### src/rtl/fetch_prefetch_queue.sv
// Instruction prefetch queue: fetches sequential words from instruction memory into a
// small circular buffer and presents the head to the consumer; Redirect/Halt flush it.
module fetch_prefetch_queue #(
    parameter int DEPTH = 4
) (
    input  logic        clk,
    input  logic        rst,
    input  logic        Redirect,
    input  logic [15:0] RedirectPC,
    input  logic        Halt,
    input  logic        Stall,
    output logic        MemReq,
    output logic [15:0] MemAddr,
    input  logic        MemAck,
    input  logic [15:0] MemData,
    output logic        InstructValid,
    output logic [15:0] Instruct,
    output logic [15:0] InstructPC
);

    // state   | meaning
    // IDLE    | no request outstanding; waits for room in the queue
    // REQ     | read outstanding at reqAddr; data is pushed on MemAck
    // DISCARD | read outstanding after a flush; data is dropped on MemAck
    // HALTED  | fetching stopped until the next Redirect

    localparam int PW = $clog2(DEPTH);
    localparam int CW = PW + 1;
    localparam logic [CW-1:0] DEPTH_C = CW'(DEPTH);

    typedef enum logic [1:0] {IDLE, REQ, DISCARD, HALTED} state_t;

    state_t        state;
    logic [15:0]   fetchAddr;
    logic [15:0]   reqAddr;
    logic          haltFlag;
    logic [CW-1:0] count;
    logic [PW-1:0] rdPtr;
    logic [PW-1:0] wrPtr;
    logic [15:0]   pcMem   [DEPTH];
    logic [15:0]   wordMem [DEPTH];

    logic headValid;
    logic flush;
    logic push;
    logic pop;
    logic notFull;
    logic roomAfterPush;

    assign headValid     = (count != '0);
    assign flush         = Halt || Redirect;
    assign push          = (state == REQ) && MemAck && !flush;
    assign pop           = headValid && !Stall && !flush;
    assign notFull       = (count < DEPTH_C);
    assign roomAfterPush = ((count + CW'(1)) < DEPTH_C);

    always_ff @(posedge clk) begin
        if (push) begin
            pcMem[wrPtr]   <= fetchAddr;
            wordMem[wrPtr] <= MemData;
        end
    end

    always_ff @(posedge clk or negedge rst) begin
        if (!rst) begin
            state     <= IDLE;
            fetchAddr <= '0;
            reqAddr   <= '0;
            haltFlag  <= 1'b0;
            count     <= '0;
            rdPtr     <= '0;
            wrPtr     <= '0;
        end else if (Halt) begin
            haltFlag  <= 1'b1;
            fetchAddr <= '0;
            count     <= '0;
            rdPtr     <= '0;
            wrPtr     <= '0;
            // A read completing in this very cycle needs no DISCARD pass.
            case (state)
                IDLE:    state <= HALTED;
                REQ:     state <= MemAck ? HALTED : DISCARD;
                DISCARD: if (MemAck) state <= HALTED;
                default: state <= HALTED;
            endcase
        end else if (Redirect) begin
            haltFlag  <= 1'b0;
            fetchAddr <= RedirectPC;
            count     <= '0;
            rdPtr     <= '0;
            wrPtr     <= '0;
            case (state)
                IDLE:    state <= IDLE;
                REQ:     state <= MemAck ? IDLE : DISCARD;
                DISCARD: if (MemAck) state <= IDLE;
                default: state <= IDLE;
            endcase
        end else begin
            if (push) wrPtr <= wrPtr + PW'(1);
            if (pop)  rdPtr <= rdPtr + PW'(1);
            if (push && !pop)      count <= count + CW'(1);
            else if (pop && !push) count <= count - CW'(1);

            case (state)
                IDLE: begin
                    if (notFull) begin
                        state   <= REQ;
                        reqAddr <= fetchAddr;
                    end
                end
                REQ: begin
                    if (MemAck) begin
                        fetchAddr <= fetchAddr + 16'd1;
                        if (roomAfterPush) reqAddr <= fetchAddr + 16'd1;
                        else               state   <= IDLE;
                    end
                end
                DISCARD: begin
                    if (MemAck) state <= haltFlag ? HALTED : IDLE;
                end
                default: state <= HALTED;
            endcase
        end
    end

    assign MemReq        = (state == REQ) || (state == DISCARD);
    assign MemAddr       = reqAddr;
    assign InstructValid = headValid;
    assign Instruct      = headValid ? wordMem[rdPtr] : 16'h0000;
    assign InstructPC    = headValid ? pcMem[rdPtr]   : 16'h0000;

endmodule

### config.mk
export PLATFORM = ihp-sg13g2
export DESIGN_NAME = fetch_prefetch_queue
export DESIGN_NICKNAME = d
export VERILOG_FILES = /design/src/rtl/fetch_prefetch_queue.sv
export SDC_FILE = /design/constraint.sdc
export NUM_CORES = 1
export LEC_CHECK = 0
export BUFFER_PORTS_ARGS = -buffer_cell sg13g2_buf_2
export CAP_MARGIN = 20
export CORE_MARGIN = 20
export CORE_UTILIZATION = 59
export DETAILED_ROUTE_END_ITERATION = 8
export GPL_ROUTABILITY_DRIVEN = 0
export PLACE_DENSITY = 0.82
export SYNTH_ARGS = -nofsm -noshare
export SYNTH_HDL_FRONTEND = slang
export SYNTH_SLANG_ARGS = --single-unit
### constraint.sdc
create_clock -name clk -period 1.3 [get_ports clk]
set_input_delay 0.065 -clock clk [delete_from_list [all_inputs] [get_ports clk]]
set_output_delay 0.065 -clock clk [all_outputs]
set_load 0.05 [all_outputs]
==> flow_summary.toml, run 1 <==
[run_status]
outcome = "complete, but fails checks"
violations = "fanout limit"

[worst_setup_path]
reg2regPathDepth = 7
end_kind = "primary output"
rrSetupSlack_ps = 80
crit_type = "flop to primary output"
worstReg2RegStart = "state[0]$_DFFE_PN0P_"
arrival_ps = 1210
regToRegEndpoint = "fetchAddr[10]$_DFFE_PN0P_"
cp_max_fo = 8
crit_path_end = "Instruct[5]"
critPathRequiredTime_ps = 1240
cp-startpoint = "rdPtr[0]$_DFFE_PN0P_"
worstSetupStartpointType = "flop"

[placement]
placedCellCount = 889
dpl_worst_slack_ps = 43.6
io_buffers = 87
place_hpwl_um = 20100

[global_route]
grtUsageTotal_pct = 9.49
antenna_found_initial = 0
overflow = 0
grt_pass1_vias = 6361
grt_first_pass_wirelength_um = 44100
grt_start_max_net_pins = 17

[synthesis]
mappedNetlistArea_um2 = 15300
ys_types = 34
ys_seq_area_share_pct = 54.3
yosys_register_bits = 170
synthCells = 637
avgSynthCellArea_um2 = 24.1
ys.flop_type = "dfrbpq_1"
yosys_warnings = 1

[pwr]
power.total_mw = 14.8
p_sw_mw = 2.56
seq_power_share_pct = 53.2
switching_share_pct = 17.4
p_comb_share_pct = 10.2
p_leak_nw = 499
internal_power_mw = 12.2
pwr-share-clk_pct = 36.6
power_per_cell_area_nw_per_um2 = 736
peakVddDrop_uv = 8480

[routing]
drtIter0Drc = 333
dr.pass1.iters = 4
viasPerCell = 5.90
route.detailed.drc = 0
wire_per_inst_um = 28.4
vias = 5837
final_antenna_net_count = 0
totalWireLength_um = 28200

[min_path]
hp-class = "input pin to flop"

[finish]
fin_util_pct = 80.5
antennaDiodeCount = 0
fin_cells = 990
final_nets = 1020
area_delta_synth_final_pct = 30.8
layout-drive-gt1-share_pct = 22.9
fillers = 813

[clock_tree]
cts-buffers-inserted = 49
insertion_delay_ps = 380
clk_pin_slew_worst_paths_ps = 30
root_buffer = "buf_8"
clockBufferDepth = 3
cts_sinks = 170
cts_tree = "done"
htreeDepth = 5

[floorplan]
die_height_um = 201
dieArea_um2 = 40500
start_util_pct = 61.6
core_area_um2 = 24900
die_x_um = 201
ios = 88
nWellTaps = 0
placementRows = 41

[sta]
relSlewSlack_pct = 89.2
fmax_ghz = 0.781
hold_viol = 0
fin_worst_skew_ps = 6.54
worstMarginPinSlew_ps = 270
rsz0062_at_grt = "true"
drv_fanout = 1
final_max_slew_viol_count = 0
final.setup.worst_slack_ps = 20.0
setup_violations = 0
min_period_over_period_pct = 98.5
fin_crit_ps = 1280

[flow_run]
drv_cap = 0
what timing repair did:
item	in CTS	in global routing
hold buffers	36	0
gates resized for setup	62	53
gates cloned	0	0
setup buffers	3	4
setup endpoints to repair	33	55
pin swaps	1	4
hold endpoints to repair	86	0
power by group through the flow:
stage / logic, mW / registers, mW / clock network [mW]
2_1_floorplan: 0.873 / 8.02 / 0
3_3_place_gp: 1.29 / 7.88 / 0
3_5_place_dp: 1.32 / 7.90 / 0
4_1_cts: 1.43 / 7.85 / 5.43
5_1_grt: 1.60 / 7.88 / 5.69
6_report: 1.51 / 7.85 / 5.40
synthesized netlist by cell type, types with 11 or more instances:
library cell  instances  area [um^2]
a21oi_1              14          127
buf_1                21          152
buf_8                24          566
dfrbpq_1            170         8330
inv_1                14         76.2
mux2_1              144         2610
mux4_1               32         1220
nand2_1              19          138
nand3_1              17          154
nor2_1               32          232
nor2b_1              33          299
nor3_1               12          109
o21ai_1              11         99.8
xnor2_1              20          290
xor2_1               11          160
metrics by stage:
| stage | hold WS [ps] | instance area (um^2) | setup TNS (ps) |
|---|---|---|---|
| finish | 30.5 | 20100 | 0 |
| global placement | 246 | 17200 | 0 |
| detailed placement | 251 | 17200 | 0 |
| global route | 34.1 | 20100 | -511 |
| CTS | 9.73 | 19700 | -249 |
| floorplan | 162 | 16300 | 0 |
worst max-delay path, stage by stage (launching register included):
cell and delay, ps:
dfrbpq_2 220, buf_16 100, buf_16 80, mux4_1 210, nor2b_2 130, buf_8 100
how the worst min path moves through the flow:
stage | start | to | slack [ps] | cells after the start
floorplan | rst | MemAddr[0]$_DFFE_PN0P_ | 160 | 0
global placement | RedirectPC[7] | fetchAddr[7]$_DFFE_PN0P_ | 250 | 3
detailed placement | RedirectPC[6] | fetchAddr[6]$_DFFE_PN0P_ | 250 | 3
CTS | Halt | fetchAddr[13]$_DFFE_PN0P_ | 10 | 3
global route | Halt | fetchAddr[8]$_DFFE_PN0P_ | 30 | 3
finish | Halt | fetchAddr[13]$_DFFE_PN0P_ | 30 | 3
kinds of logic after synthesis:
| logic type | count (synthesis) | share of synthesized area, % |
|---|---|---|
| AND/OR/NAND/NOR | 149 | 8.99 |
| multiplexers | 176 | 25.0 |
| buffers and inverters | 72 | 6.16 |
| flip-flops | 170 | 54.3 |
| AO/OA/AOI/OAI | 38 | 2.59 |
| other | 1 | 0.0473 |
| XOR/XNOR | 31 | 2.93 |
state kept, by name, indices dropped and copies added, names as in the netlist:
register	cells
wordMem	64
rdPtr	2
pcMem	64
fetchAddr	16
state	2
haltFlag	1
wrPtr	2
count	3
MemAddr	16
metal layers:
layer	part of all wire [%]	global-route usage (%)	routed length, um
Metal5	0.025	0	7
Metal4	1.6	0.110	451
Metal3	43	14.7	12000
Metal2	56	24.2	15700
cells in the final DEF (no fill, tap or decap), types with 18 or more instances in the layout:
cell type,count
dfrbpq_1,163
mux2_1,144
tiehi,128
buf_8,76
buf_2,71
buf_1,56
dlygate4sd3_1,36
mux4_1,32
nor2_1,31
inv_1,24
nor2b_2,24
xnor2_1,20
nand2_1,19
buf_16,18
area by class of cell:
class,instances,area [um^2],share of cell area (%)
Multi-Input combinational cell,394,6160,30.7
Clock inverter,10,54.4,0.271
Clock buffer,49,1500,7.50
Inverter,14,76.2,0.380
Timing Repair Buffer,225,2990,14.9
Sequential cell,170,8340,41.6
Tie cell,128,929,4.63
No activity file was read; power rests on OpenSTA's default activity.
==> run 2, diff against run 1 <==
Settings changed: CORE_UTILIZATION 59 to 53, PLACE_DENSITY 0.82 to 0.78.
Clock period 1.3 ns to 1.15 ns, I/O delays scaled along.
==> run 2 against run 1 <==
Net effect: sequential power increased by 13%; clock skew decreased by 1.5 ps; wire length increased by 10%; setup slack got worse by 170 ps; final cell count increased by 4.4%; clock-buffer cell count unchanged; sequential share of layout area decreased by 2.7 points; highest routed layer unchanged; die area increased by 9.0%; critical path depth unchanged; clock power increased by 14%; design area increased by 6.8%; the flow finishes with violations (fanout limit, setup timing); sequential cell count unchanged.
==> flow_summary.toml, run 2 (same netlist as run 1, synthesis figures left out) <==
[finish]
final_nets = 1064
fillers = 982
layout-drive-gt1-share_pct = 27.9
fin_util_pct = 75.8
final_common_cell = "dfrbpq_1"
reg_top3 = "pcMem: 64 flops, wordMem: 64 flops"
area_delta_synth_final_pct = 39.7
antennaDiodeCount = 0
layout_common_cells = "dfrbpq_1, mux2_1, tiehi"
fin_cells = 1034

[global_route]
grt_first_pass_wirelength_um = 44100
grt_use_metal4_pct = 0.0798
grt_pass1_vias = 6477
grt_start_max_net_pins = 17
use_metal2_pct = 21.6
antenna_found_initial = 0
grtUsageTotal_pct = 8.53
use_metal3_pct = 13.4
overflow = 0
globalRoute.busiestLayer = "Metal2"

[sta]
final_max_slew_viol_count = 0
rsz0062_at_grt = "true"
min_period_over_period_pct = 113
relSlewSlack_pct = 89.5
setup_violations = 129
drv_fanout = 1
fin_crit_ps = 1300
hold_viol = 0
fmax_ghz = 0.769
fin_worst_skew_ps = 4.99
worstMarginPinSlew_ps = 264
final.setup.worst_slack_ps = -151

[worst_setup_path]
end_kind = "primary output"
worstSetupStartpointType = "flop"
cp_num_buf_inv = 3
cp_max_fo = 8
crit_top_cell = "buf_8"
max_stage_delay_ps = 250
crit_type = "flop to primary output"
arrival_ps = 1240
slowest_stage = "mux4_1"
critical-path-top-delay-family = "buffers and inverters"
critPathRequiredTime_ps = 1090
crit_chain = "buf_8 -> buf_16 -> mux4_1 -> nor2b_2 -> buf_8"
rrSetupSlack_ps = -70

[floorplan]
nWellTaps = 0
ios = 88
dieArea_um2 = 44200
start_util_pct = 54.3
die_height_um = 210
die_x_um = 210
core_area_um2 = 28300
placementRows = 44

[routing]
wire_per_inst_um = 30.0
final_antenna_net_count = 0
metal2Wirelength_um = 17300
dr_wl_metal4_um = 764
drtIter0Drc = 268
dr.pass1.iters = 5
route.detailed.drc = 0
vias = 6160
viasPerCell = 5.96
totalWireLength_um = 31000
wl_metal3_um = 12900

[clock_tree]
clockBufferDepth = 3
insertion_delay_ps = 370
cts_sinks = 170
htreeDepth = 5
root_buffer = "buf_8"
cts_tree = "done"
clk_pin_slew_worst_paths_ps = 30
cts-buffers-inserted = 49

[flow_run]
drv_cap = 0

[pwr]
peakVddDrop_uv = 6730
power_per_cell_area_nw_per_um2 = 787
p_leak_nw = 661
power.total_mw = 16.9

[run_status]
outcome = "complete, but fails checks"
violations = "fanout limit, setup timing"

[min_path]
hp-class = "input pin to flop"

[placement]
place_hpwl_um = 20500
io_buffers = 87
placedCellCount = 896
[run 2: tightest hold or removal path: stages]
cell and delay (ps):
buf_2 60, buf_1 180, nor3_2 80
[run 2: power breakdown]
part,switching (mW),internal (mW)
clock network,1.98,4.15
registers,0.179,8.68
logic,0.804,1.08
[run 2: area by class of cell]
class	instances	area [um^2]	share of cell area, %
Timing Repair Buffer	269	4210	19.6
Clock inverter	10	54.4	0.254
Inverter	14	79.8	0.373
Sequential cell	170	8340	38.9
Multi-Input combinational cell	394	6310	29.5
Tie cell	128	929	4.34
Clock buffer	49	1500	7.02
[run 2: through the flow]
stage | worst slack (ps) | setup TNS (ps) | area (um^2) | hold slack, ps
6_report | -151 | -5520 | 21400 | 38.2
5_1_grt | -198 | -15790 | 21400 | 44.1
4_1_cts | -125 | -3520 | 20500 | 17.2
3_5_place_dp | -60.1 | -972 | 17500 | 242
3_3_place_gp | -9.54 | -38.6 | 17500 | 239
2_1_floorplan | -29.5 | -3450 | 16400 | 155
[run 2: worst paths after layout]
kind,depth (start not counted),endpoint,start
worst max-delay path,5,InstructPC[5],rdPtr[0]$_DFFE_PN0P_
worst min-delay path,3,fetchAddr[10]$_DFFE_PN0P_,Halt
worst max register to register,7,wordMem[3][13]$_DFFE_PP_,state[1]$_DFFE_PN0P_
worst min register to register,1,wordMem[2][8]$_DFFE_PP_,wordMem[2][8]$_DFFE_PP_
max in group asynchronous,4,fetchAddr[4]$_DFFE_PN0P_,rst
min in group asynchronous,2,MemAddr[14]$_DFFE_PN0P_,rst
[run 2: layer usage]
layer / share of wire [%] / vias up
Metal1: - / 3091
Metal2: 56 / 2919
Metal3: 42 / 144
Metal4: 2.5 / 6
Metal5: 0.14 / -
[run 2: what timing repair did]
action	4_1_cts	5_1_grt
hold buffers	35	0
endpoints found under the setup margin	99	180
pin swaps	8	26
setup buffers	13	36
resized for setup	106	77
endpoints found under the hold margin	87	0
cloned	0	0
==> run 3, diff against run 2 <==
Settings changed: CORE_UTILIZATION 53 to 60, PLACE_DENSITY 0.78 to 0.83.
Clock period 1.15 ns to 1.55 ns, I/O delays scaled along.
==> run 3 against run 2 <==
Net effect: the run ends with fanout limit unresolved; non-clock buffer count down 71; clock power down 26%; power down 27%; setup slack better by 230 ps; final cell count down 6.9%; hold slack better by 1.9 ps; core utilization up 0.99 points; largest cell class unchanged; highest routed layer unchanged.
==> flow_summary.toml, run 3 (same netlist as run 1, synthesis figures left out) <==
[routing]
totalWireLength_um = 27800
final_antenna_net_count = 0
route.detailed.drc = 0
wire_per_inst_um = 28.9
dr.pass1.iters = 4
vias = 5808
drtIter0Drc = 337
viasPerCell = 6.03

[sta]
min_period_over_period_pct = 94.6
rsz0062_at_grt = "false"
fin_worst_skew_ps = 6.84
final_max_slew_viol_count = 0
relSlewSlack_pct = 84.9
worstMarginPinSlew_ps = 378
fmax_ghz = 0.682
setup_violations = 0
fin_crit_ps = 1470
fin_tns_setup_ps = 0
hold_viol = 0
drv_fanout = 1

[min_path]
hold_path_depth = 3
hp-class = "input pin to flop"

[global_route]
grt_pass1_vias = 6327
antenna_found_initial = 0
grtUsageTotal_pct = 9.51
overflow = 0
grt_first_pass_wirelength_um = 43900
grt_start_max_net_pins = 17

[floorplan]
die_x_um = 200
start_util_pct = 62.1
ios = 88
dieArea_um2 = 40000
core_area_um2 = 24700
placementRows = 41
die_height_um = 200
nWellTaps = 0

[finish]
antennaDiodeCount = 0
layout-drive-gt1-share_pct = 17.9
final_common_cell = "dfrbpq_1"
reg_top3 = "pcMem: 64 flops, wordMem: 64 flops"
fillers = 924
area_delta_synth_final_pct = 23.7
layout_common_cells = "dfrbpq_1, mux2_1, tiehi"
fin_util_pct = 76.8
final_nets = 993

[worst_setup_path]
crit_type = "flop to primary output"
max_stage_delay_ps = 290
crit_chain = "buf_4 -> mux4_1 -> nor2b_1 -> buf_2"
worstSetupStartpointType = "flop"
end_kind = "primary output"
reg2regPathDepth = 7
critPathRequiredTime_ps = 1470
slowest_stage = "mux4_1"
arrival_ps = 1390
cp_max_fo = 8

[pwr]
peakVddDrop_uv = 5280
p_leak_nw = 512
power.total_mw = 12.3
power_per_cell_area_nw_per_um2 = 647

[clock_tree]
cts_sinks = 170
root_buffer = "buf_8"
cts_tree = "done"
cts-buffers-inserted = 49
clk_pin_slew_worst_paths_ps = 30
clockBufferDepth = 3
htreeDepth = 5
insertion_delay_ps = 370

[placement]
io_buffers = 87
place_hpwl_um = 20100

[run_status]
violations = "fanout limit"
outcome = "complete, but fails checks"

[flow_run]
drv_cap = 0
-- run 3: changes by cell type in the layout (fill, tap and decap cells not counted), moves of 5 or more --
cell,before,now
nor3_2,6,1
nor3_1,6,11
nor4_1,1,6
dfrbpq_2,6,1
nor2b_1,0,33
buf_1,66,53
buf_8,100,35
nor2b_2,33,0
dfrbpq_1,164,169
nor4_2,10,5
buf_16,33,16
buf_2,76,103
-- run 3: final timing paths --
path | from | to | slack [ps]
worst max-delay path | rdPtr[0]$_DFFE_PN0P_ | Instruct[0] | 80
worst min-delay path | Halt | fetchAddr[8]$_DFFE_PN0P_ | 40
worst max register to register | fetchAddr[3]$_DFFE_PN0P_ | fetchAddr[7]$_DFFE_PN0P_ | 140
worst min register to register | wordMem[3][13]$_DFFE_PP_ | wordMem[3][13]$_DFFE_PP_ | 310
max in group asynchronous | rst | fetchAddr[6]$_DFFE_PN0P_ | 740
min in group asynchronous | rst | MemAddr[13]$_DFFE_PN0P_ | 270
-- run 3: per-stage QoR --
stage / cells / cell area (um^2) / hold slack (ps) / setup slack [ps]
after floorplan: 764 / 16300 / 175 / 303
after global placement: 868 / 16800 / 257 / 202
after detailed placement: 868 / 16800 / 265 / 140
after CTS: 962 / 18900 / 25.1 / 12.4
after global routing: 963 / 19000 / 51.7 / 1.98
final: 963 / 19000 / 40.0 / 83.7
-- run 3: layout make-up --
type                            instances  area, um^2  share of cell area (%)
Tie cell                              128         929                    4.90
Sequential cell                       170        8330                    43.9
Clock inverter                         10        54.4                   0.287
Timing Repair Buffer                  198        2010                    10.6
Inverter                               14        76.2                   0.402
Clock buffer                           49        1500                    7.93
Multi-Input combinational cell        394        6070                    32.0
-- run 3: critical path, delay by kind of cell (launching register included) --
family        cells  cell delay (ps)
simple gates      1               90
mux               1              290
buf+inv           2              350
flops             1              280
-- run 3: power breakdown --
group / internal, mW / switching [mW] / total (mW)
sequential: 6.44 / 0.150 / 6.59
combinational: 0.623 / 0.546 / 1.17
clock: 3.08 / 1.45 / 4.53
-- run 3: routing by layer --
layer	part of all wire (%)	vias up	routed length, um	track usage [%]
Metal2	54	2720	15000	24.4
Metal4	2.4	4	677	0
Metal5	0.050	-	14	0
Metal3	43	142	12100	14.7
Metal1	-	2942	-	-
-- run 3: timing repair --
action / CTS / global route
endpoints found under the hold margin: 84 / 0
setup buffers: 0 / 1
setup endpoints to repair: 18 / 24
gates resized for setup: 2 / 2
hold buffers: 35 / 0
